[src/rtl/stream_driver.sv]
// rtl/stream_driver.sv - FIFO-buffered valid/ready stream driver with idle gap, transfer count and ready timeout
// The output register is loaded only from FIFO storage; data/channel_id change only when an entry is popped.
module stream_driver #(
  parameter int DATA_W = 8,
  parameter int CH_W   = 2,
  parameter int DEPTH  = 4,
  parameter int GAP_W  = 4,
  parameter int TMO    = 256
) (
  input  logic                     clk,
  input  logic                     rst_n,
  input  logic                     in_valid,
  output logic                     in_ready,
  input  logic [DATA_W-1:0]        in_data,
  input  logic [CH_W-1:0]          in_ch,
  input  logic [GAP_W-1:0]         gap,
  output logic [DATA_W-1:0]        data,
  output logic [CH_W-1:0]          channel_id,
  output logic                     valid,
  input  logic                     ready,
  output logic [$clog2(DEPTH):0]   level,
  output logic [15:0]              sent_cnt,
  output logic                     timeout,
  output logic                     busy
);

  localparam int AW     = $clog2(DEPTH);
  localparam int LW     = AW + 1;
  localparam int TW     = (TMO > 0) ? $clog2(TMO + 1) : 1;
  localparam bit TMO_EN = (TMO != 0);

  typedef enum logic [1:0] {S_IDLE, S_DRIVE, S_GAP} state_t;

  state_t state_q, state_d;

  logic [DATA_W-1:0] mem_data [DEPTH];
  logic [CH_W-1:0]   mem_ch   [DEPTH];

  logic [AW-1:0]     wr_ptr_q, rd_ptr_q;
  logic [LW-1:0]     level_q;
  logic [DATA_W-1:0] data_q;
  logic [CH_W-1:0]   ch_q;
  logic              valid_q, valid_d;
  logic [15:0]       sent_q;
  logic [GAP_W-1:0]  gap_cnt_q, gap_cnt_d;
  logic [TW-1:0]     wait_q, wait_d;
  logic              timeout_q, timeout_d;

  logic push, pop, xfer, level_nz;

  assign level_nz = (level_q != '0);
  assign in_ready = (level_q < LW'(DEPTH));
  assign push     = in_valid && in_ready;
  assign xfer     = (state_q == S_DRIVE) && ready;

  always_ff @(posedge clk or negedge rst_n) begin
    if (!rst_n) begin
      state_q <= S_IDLE;
    end else begin
      state_q <= state_d;
    end
  end

  always_comb begin
    state_d = state_q;
    case (state_q)
      S_IDLE: begin
        if (level_nz) state_d = S_DRIVE;
      end
      S_DRIVE: begin
        if (ready) begin
          if (gap != '0)     state_d = S_GAP;
          else if (!level_nz) state_d = S_IDLE;
        end
      end
      S_GAP: begin
        if (gap_cnt_q <= GAP_W'(1)) state_d = S_IDLE;
      end
      default: state_d = S_IDLE;
    endcase
  end

  // The wait counter saturates at TMO so the sticky flag never has to track wrap-around.
  always_comb begin
    pop       = ((state_q == S_IDLE) || (xfer && (gap == '0))) && level_nz;
    valid_d   = (state_d == S_DRIVE);
    gap_cnt_d = gap_cnt_q;
    if (xfer) begin
      gap_cnt_d = gap;
    end else if (state_q == S_GAP) begin
      gap_cnt_d = gap_cnt_q - GAP_W'(1);
    end
    wait_d = wait_q;
    if (pop || xfer) begin
      wait_d = '0;
    end else if ((state_q == S_DRIVE) && (wait_q != TW'(TMO))) begin
      wait_d = wait_q + TW'(1);
    end
    timeout_d = timeout_q || (TMO_EN && (state_q == S_DRIVE) && !ready && (wait_d == TW'(TMO)));
  end

  always_ff @(posedge clk) begin
    if (push) begin
      mem_data[wr_ptr_q] <= in_data;
      mem_ch[wr_ptr_q]   <= in_ch;
    end
  end

  always_ff @(posedge clk or negedge rst_n) begin
    if (!rst_n) begin
      wr_ptr_q  <= '0;
      rd_ptr_q  <= '0;
      level_q   <= '0;
      data_q    <= '0;
      ch_q      <= '0;
      valid_q   <= 1'b0;
      sent_q    <= '0;
      gap_cnt_q <= '0;
      wait_q    <= '0;
      timeout_q <= 1'b0;
    end else begin
      if (push) wr_ptr_q <= wr_ptr_q + AW'(1);
      if (pop)  rd_ptr_q <= rd_ptr_q + AW'(1);
      case ({push, pop})
        2'b10:   level_q <= level_q + LW'(1);
        2'b01:   level_q <= level_q - LW'(1);
        default: level_q <= level_q;
      endcase
      if (pop) begin
        data_q <= mem_data[rd_ptr_q];
        ch_q   <= mem_ch[rd_ptr_q];
      end
      if (xfer) sent_q <= sent_q + 16'd1;
      valid_q   <= valid_d;
      gap_cnt_q <= gap_cnt_d;
      wait_q    <= wait_d;
      timeout_q <= timeout_d;
    end
  end

  assign data       = data_q;
  assign channel_id = ch_q;
  assign valid      = valid_q;
  assign level      = level_q;
  assign sent_cnt   = sent_q;
  assign timeout    = timeout_q;
  assign busy       = valid_q || level_nz || (state_q == S_GAP);

endmodule

[config.mk]
export PLATFORM = asap7
export DESIGN_NAME = stream_driver
export DESIGN_NICKNAME = d
export VERILOG_FILES = /design/src/rtl/stream_driver.sv
export SDC_FILE = /design/constraint.sdc
export NUM_CORES = 1
export LEC_CHECK = 0
export ABC_AREA = 1
export BUFFER_PORTS_ARGS = -buffer_cell BUFx4_ASAP7_75t_R
export CAP_MARGIN = 20
export CELL_PAD_IN_SITES_DETAIL_PLACEMENT = 1
export CELL_PAD_IN_SITES_GLOBAL_PLACEMENT = 1
export CORE_MARGIN = 1
export CORE_UTILIZATION = 48
export CORNER = TC
export DETAILED_ROUTE_END_ITERATION = 8
export HOLD_SLACK_MARGIN = 6.0
export PLACE_DENSITY = 0.85
export RECOVER_POWER = 50
export REMOVE_ABC_BUFFERS = 1
export SYNTH_ARGS = -nofsm -noshare
export SYNTH_HDL_FRONTEND = slang
export SYNTH_SLANG_ARGS = --single-unit
[constraint.sdc]
# times in ps, capacitances in fF
create_clock -name clk -period 330 [get_ports clk]
set_clock_uncertainty 15 [all_clocks]
set_input_delay 16.5 -clock clk [delete_from_list [all_inputs] [get_ports clk]]
set_output_delay 16.5 -clock clk [all_outputs]
set_load 0.5 [all_outputs]
==> summary.txt, run 1 <==
final period utilization - 0.943
ys async rst share - 0.551
GR Util All Layers - 0.0941
Synth Flop Type - DFFASRHQNx1
DR iter-0 viols - 55
cell accounting for the most synthesized area - DFFASRHQNx1
Synth area leaders - DFFASRHQNx1 29%, DFFHQNx1 18%, NAND2x1 7.7%
H-tree depth - 3
port bufs - 50
largest net degree at the start of global routing - 50
Die H - 13.6 um
starting density of the core - 0.494
final hold violations - 0
Critical Path RT - 364 ps
fraction of layout cells with a size suffix above 1 - 0.339
DRC - 0
Tightest Pin Transition - 218 ps
Synth top area share - 0.287
DR WL M4 - 87 um
post-DR vias/cell - 6.22
post-synthesis sequential area ratio - 0.467
flops & latches, synth - 89
post-layout min period - 311 ps
PD cells - 20,100 nW/um2
f_max - 3.21 GHz
Worst setup SP type - flip-flop
ant diodes - 0
top cells by count, synth - 62 x INVx1, 57 x NAND2x1, 52 x NOR2x1
DR top layer - M5
core area - 131 um2
reg2reg start - state_q[1]
final setup fails - 0
Post-Syn Instances - 470
num ports - 51
P_leak - 60.3 nW
wire length on M3 - 726 um
Routed WL - 1.34 mm
Slew headroom - 0.319
DIE AREA - 185 um2
mean post-synth cell area - 0.138 um2
wire length on M2 - 484 um
data arrival time of the worst path - 345 ps
Worst R2R Setup Slack - 19 ps
setup ws final - 18.9 ps
final core occ - 0.613
average routed wire per standard cell - 1.84 um
clk slew on worst S/H paths - 25 ps
final setup TNS - 0 ps
dominant cell by count in the synthesized netlist - INVx1
gpl congestion - 0.567
Clock Latency Late Sink - 65 ps
CTS tree - built
Yosys warning count - 1
Clock Sinks - 89
max-cap violations - 0
Design Area, Final - 80.4 um2
gr ovfl total - 0
post-synthesis cell type count - 29
site row count - 42
HPWL Detailed - 884 um
Clock Tree Buf Depth - 2
outcome - complete, no violations
area grow syn2layout - 24.1%
vias in the first global route - 4,510
Layout Nets - 654
Synth Cell Area - 64.8 um2
root buffer cell - BUFx4
Max FO, Critical Path - 15
wire length of the first global-routing pass - 2.19 mm
Crit Path Class - flip-flop to flip-flop
R2R depth - 10
TritonRoute pass-1 iters - 3
Hold Crit Class - input port to async pin
Vias - 4,511
Post-Place Worst Slack - -4.90 ps
Peak VDD IR - 5430 uV
R2R Path End - level[1]
Placed Instance Area - 74.7 um2
ANT nets after route - 0
DIE WIDTH - 13.6 um
unrepaired setup endpoints after global routing - false
endpoint class of the critical path - flip-flop
Num CTS Buffers - 9
Max Slew Vio Count - 0
report_power, final:
part / switching, mW / internal (mW)
sequential: 0.0992 / 0.518
combinational: 0.386 / 0.435
clock: 0.106 / 0.0696
cell families (layout without fill, tap and decap cells):
kind of cell	after synthesis	count (layout)	share of synthesized area
xor+xnor	20	20	0.0495
other cells	1	49	0.000675
flops	89	89	0.467
simple gates	166	166	0.242
compound gates	112	112	0.177
buf+inv	82	205	0.0639
final cells by class:
class                      instances  area (um2)
timing repair buffer             122        10.7
tie                               49        2.14
clock buffer                      13        1.28
multi-input combinational        298        30.3
clock inverter                     3       0.219
sequential                        89        30.2
tap                               84        2.45
inverter                          67        3.05
fill                            1008        50.7
critical path: stages, from the launching register on:
cell,delay (ps)
DFFASRHQNx1,69
INVx2,18
NOR2x2,19
NAND2x2,27
INVx2,23
AOI21x1,19
BUFx4f,32
NAND2x1,19
NAND2x1,23
NOR2x1,16
NOR2x1,13
stage by stage:
| stage | power, mW | instances | hold WS, ps |
|---|---|---|---|
| after floorplan | 1.23 | 503 | -19.7 |
| after global placement | 1.39 | 651 | 28.7 |
| after detailed placement | 1.41 | 651 | 29.2 |
| after CTS | 1.62 | 725 | 13.1 |
| after global routing | 1.68 | 725 | 13.7 |
| final | 1.61 | 725 | 13.5 |
how the worst max path moves through the flow:
stage	startpoint	to	slack (ps)	cells past startpoint
finish	state_q[1]	level[1]	19	10
global route	state_q[1]	level[1]	3	10
CTS	state_q[1]	level[1]	14	10
detailed placement	state_q[0]	level[1]	-5	9
global placement	state_q[0]	level[1]	5	9
floorplan	state_q[0]	level[0]	-56	8
timing repair:
item,in CTS,in global routing
setup buffers,1,0
setup endpoints to repair,2,1
resized for setup,0,1
endpoints found under the hold margin,99,0
hold buffers,57,0
routing by layer:
layer  global-route usage  vias to the layer above
M1                      -                     1778
M2                  0.190                     2536
M3                  0.212                      158
M4                 0.0241                       39
M5                 0.0304                        0
M6                      0                        0
M7                      0                        -
layout by cell type (no fill, tap or decap), drive strengths merged:
cell / Yosys / layout
XNOR2: 1 / 1
INV: 67 / 70
NOR3: 3 / 3
OR3: 7 / 7
AO221: 2 / 2
OAI21: 15 / 15
AND3: 9 / 9
AND2: 22 / 22
AO21: 50 / 50
NOR2: 56 / 56
AO32: 7 / 7
OA21: 25 / 25
DFFASRHQN: 49 / 49
AND4: 2 / 2
NAND3: 7 / 7
OA31: 1 / 1
OR4: 1 / 1
BUF: 15 / 135
TIEHI: 1 / 49
DFFHQN: 40 / 40
AOI211: 1 / 1
AOI22: 1 / 1
NAND2: 59 / 59
XOR2: 19 / 19
AOI21: 10 / 10
state kept, by name, indices dropped and copies added, names as in the netlist:
signal / cells
wr_ptr_q: 2
timeout: 1
state_q: 2
mem_data: 32
mem_ch: 8
rd_ptr_q: 2
level: 3
wait_q: 9
channel_id: 2
data: 8
sent_cnt: 16
gap_cnt_q: 4
(Power assumes the default switching activity.)
==> inputs of run 2 (changes only) <==
- CORE_UTILIZATION: 48 -> 51
- PLACE_DENSITY: 0.85 -> unset
- PLACE_DENSITY_LB_ADDON: unset -> 0.1
- clock period: 330 -> 360 ps (I/O delays scaled with it)
==> summary.txt, run 2 (synthesis gave the netlist of run 1 again) <==
Peak VDD IR - 7090 uV
Clock Latency Late Sink - 64 ps
Vias - 4,410
Placed Instance Area - 74.1 um2
DRC - 0
outcome - complete, no violations
P_leak - 59.4 nW
port bufs - 50
Tightest Pin Transition - 223 ps
Crit-path slowest cell - DFFASRHQNx1
TritonRoute pass-1 iters - 2
max-cap violations - 0
unrepaired setup endpoints after global routing - false
ANT nets after route - 0
DR top layer - M5
DR iter-0 viols - 68
Layout fillers - 980
Slew headroom - 0.302
ant diodes - 0
Worst setup SP type - flip-flop
Resized cells post-CTS - 0
Clock Tree Buf Depth - 2
final core occ - 0.643
largest net degree at the start of global routing - 50
Clock Sinks - 89
commonest cells after routing, fill and taps aside - 62 x INVx1, 60 x BUFx2, 59 x BUFx4, 57 x NAND2x1, 52 x NOR2x1
area of the multi-input gates - 30.3 um2
vias in the first global route - 4,469
Max Slew Vio Count - 0
data arrival time of the worst path - 367 ps
final period utilization - 0.931
final std cells w/o fill - 719
Worst path depth - 10
Design Area, Final - 79.9 um2
CTS tree - built
endpoint class of the critical path - flip-flop
wire length of the first global-routing pass - 2.06 mm
Critical Path RT - 392 ps
Hold Crit Class - input port to async pin
wire length on M2 - 459 um
Max FO, Critical Path - 15
Die H - 13.3 um
post-layout min period - 335 ps
Largest stage delay, worst path - 82 ps
crit path cell chain - INVx2, NOR2x2, NAND2x2, INVx2, AOI21x1, BUFx3, NAND2x1, NAND2x1, NOR2x1, NOR2x1
final setup fails - 0
average routed wire per standard cell - 1.71 um
GR Util All Layers - 0.0883
num ports - 51
DR WL M4 - 76 um
FF+latch area - 30.2 um2
Design Power - 1.47 mW
Routed WL - 1.23 mm
Most flops, register - mem_data
DIE AREA - 176 um2
gr ovfl total - 0
post-DR vias/cell - 6.13
HPWL Detailed - 865 um
fraction of layout cells with a size suffix above 1 - 0.334
DIE WIDTH - 13.3 um
most common cell after layout, fill and taps aside - INVx1
Layout Nets - 650
final hold violations - 0
gpl congestion - 0.503
site row count - 41
root buffer cell - BUFx4
number of flip-flops under the largest register name - 32
clk slew on worst S/H paths - 28 ps
wire length on M3 - 669 um
final setup TNS - 0 ps
PD cells - 18,400 nW/um2
area grow syn2layout - 23.4%
core area - 124 um2
Worst R2R Setup Slack - 25 ps
Crit Path Class - flip-flop to flip-flop
H-tree depth - 3
delay-heaviest family, CP - simple AND/OR/NAND/NOR gates
f_max - 2.98 GHz
worst path buffer plus inverter count - 3
R2R depth - 10
starting density of the core - 0.521
Num CTS Buffers - 9
dpl cells - 645
==> run 2: cell count changes in the layout (fill, tap and decap cells not counted) <==
cell,delta
BUFx4f,-2
BUFx8,+1
BUFx6f,-2
INVx3,+1
BUFx2,-2
INVx5,+1
BUFx4,-1
==> run 2: layer usage <==
layer,global-route usage,up-vias
M7,0,-
M4,0.0254,43
M6,0,0
M1,-,1770
M3,0.195,168
M5,0.0205,0
M2,0.187,2429
==> run 2: report_power, final <==
group	leakage (nW)	internal, mW	switching (mW)
registers	17.6	0.475	0.0921
clock network	1.82	0.0634	0.0996
logic	40.0	0.393	0.344
==> run 2: cell type report <==
cell class	instances	share of cell area
repair buffers	118	0.128
well taps	82	0.0299
clock buffers	11	0.0146
tie cells	49	0.0268
inverters	67	0.0381
clock inverters	5	0.00493
multi-input cells	298	0.380
flip-flops and latches	89	0.378
==> run 2: repair_timing <==
action / in CTS / in global routing
hold buffers: 58 / 0
setup buffers: 0 / 0
endpoints found under the hold margin: 100 / 0
==> run 2: stage by stage <==
stage / hold WS (ps) / worst slack [ps]
6_report: 9.79 / 24.7
3_3_place_gp: 30.2 / 36.2
3_5_place_dp: 29.3 / 26.8
2_1_floorplan: -18.2 / -26.4
5_1_grt: 12.1 / 8.85
4_1_cts: 13.2 / 24.3
==> run 2: worst paths after layout <==
path	startpoint	endpoint
hold reg to reg	timeout	timeout
setup reg to reg	state_q[1]	level[1]
setup / recovery	state_q[1]	level[1]
hold / removal	rst_n	sent_cnt[15]
min in group clk	gap[2]	gap_cnt_q[2]
max in group asynchronous	rst_n	wait_q[7]
==> run 2: worst reg2reg max path, stage delays in order, from the launching register on <==
cell         delay (ps)
DFFASRHQNx1          82
INVx2                22
NOR2x2               21
NAND2x2              29
INVx2                23
AOI21x1              18
BUFx3                35
NAND2x1              22
NAND2x1              23
NOR2x1               16
NOR2x1               14
==> inputs of run 3 (changes only) <==
- CORE_UTILIZATION: 51 -> 48
- clock period: 360 -> 344 ps (I/O delays scaled with it)
==> summary.txt, run 3 (synthesis gave the netlist of run 1 again) <==
Layout Nets - 652
Tightest Pin Transition - 254 ps
Clock Sinks - 89
DR iter-0 viols - 30
Max FO, Critical Path - 6
H-tree depth - 3
average routed wire per standard cell - 1.77 um
vias in the first global route - 4,465
final period utilization - 0.926
gr ovfl total - 0
P_leak - 60.2 nW
HPWL Detailed - 869 um
area grow syn2layout - 24.2%
Clock Latency Late Sink - 65 ps
most common cell after layout, fill and taps aside - INVx1
M2 GRT Util - 0.186
Clock Tree Buf Depth - 2
Placed Instance Area - 74.6 um2
Peak VDD IR - 5360 uV
Global Route M4 Usage - 0.0219
data arrival time of the worst path - 350 ps
busiest grt layer - M3
GR Util M3 - 0.201
PD cells - 19,400 nW/um2
root buffer cell - BUFx4
Routed WL - 1.28 mm
final setup fails - 0
Worst setup SP type - flip-flop
port bufs - 50
DIE WIDTH - 13.6 um
CTS tree - built
Post-CTS Setup Bufs - 0
Critical Path RT - 376 ps
Most flops, register - mem_data
site row count - 42
final hold violations - 0
clk slew on worst S/H paths - 26 ps
Design Area, Final - 80.4 um2
Slew headroom - 0.205
wire length of the first global-routing pass - 2.10 mm
GR Util All Layers - 0.0903
DRC - 0
max-cap violations - 0
fraction of layout cells with a size suffix above 1 - 0.336
core area - 131 um2
largest net degree at the start of global routing - 50
Die H - 13.6 um
commonest cells after routing, fill and taps aside - 62 x INVx1, 60 x BUFx4, 59 x BUFx2, 57 x NAND2x1, 52 x NOR2x1
worst path buffer plus inverter count - 3
final core occ - 0.614
DIE AREA - 185 um2
gpl congestion - 0.514
f_max - 3.14 GHz
Largest stage delay, worst path - 68 ps
Vias - 4,387
reg2reg start - state_q[1]
ANT nets after route - 0
Max Slew Vio Count - 0
number of flip-flops under the largest register name - 32
TritonRoute pass-1 iters - 2
unrepaired setup endpoints after global routing - false
endpoint class of the critical path - flip-flop
post-layout min period - 318 ps
num ports - 51
CP startpoint - state_q[1]
Crit-path slowest cell - DFFASRHQNx1
starting density of the core - 0.494
Hold Crit Class - input port to async pin
outcome - complete, no violations
Num CTS Buffers - 9
ant diodes - 0
delay-heaviest family, CP - simple AND/OR/NAND/NOR gates
Resized cells post-CTS - 0
crit path cell chain - INVx2, NOR2x2, NAND2x2, INVx2, AOI21x1, INVx1, NAND2x1, NAND2x1, XOR2x2
Crit Path Class - flip-flop to flip-flop
post-DR vias/cell - 6.07
run 3: cell types whose count changed in the layout (fill, tap and decap cells not counted), sizes merged:
cell and change:
BUF +6, INV -4
run 3: worst paths after layout:
kind	endpoint	cells after the start	slack, ps
worst max-delay path	level[0]	9	26
worst min-delay path	sent_cnt[9]	3	2
worst max register to register	level[0]	9	26
worst min register to register	timeout	1	40
max in group asynchronous	data[0]	3	243
min in group clk	gap_cnt_q[3]	5	16
run 3: final cells by class:
cell class                 count  area (um2)
fill                         996        50.6
multi-input combinational    298        30.3
sequential                    89        30.2
timing repair buffer         120        10.5
inverter                      67        3.05
tap                           84        2.45
tie                           49        2.14
clock buffer                  15        1.66
clock inverter                 1      0.0729
run 3: through the flow:
step                      instances  setup WS, ps  setup TNS [ps]  power, mW  hold slack (ps)
after floorplan                 503         -42.4           -90.9       1.18            -19.0
after global placement          650          39.8               0       1.34             30.1
after detailed placement        650          32.5               0       1.35             30.3
after CTS                       723          26.2               0       1.57             12.8
after global routing            723          12.1               0       1.62             10.6
final                           723          25.6               0       1.56             1.64
run 3: per-layer routing:
metal	wire length, um	part of all wire
M2	474	0.37
M3	679	0.53
M4	89	0.070
M5	34	0.027
M6	0	0
M7	0	0
run 3: what timing repair did:
| action | in CTS | in global routing |
|---|---|---|
| endpoints found under the hold margin | 100 | 0 |
| endpoints found under the setup margin | 0 | 0 |
| hold buffers | 57 | 0 |
run 3: power by group:
part	internal (mW)	switching, mW	total [mW]
clock	0.0842	0.101	0.185
combinational	0.417	0.366	0.783
sequential	0.497	0.0917	0.589
run 3: tightest hold or removal path: cells and delay by family:
| kind | cells | cell delay (ps) |
|---|---|---|
| buffers and inverters | 3 | 109 |
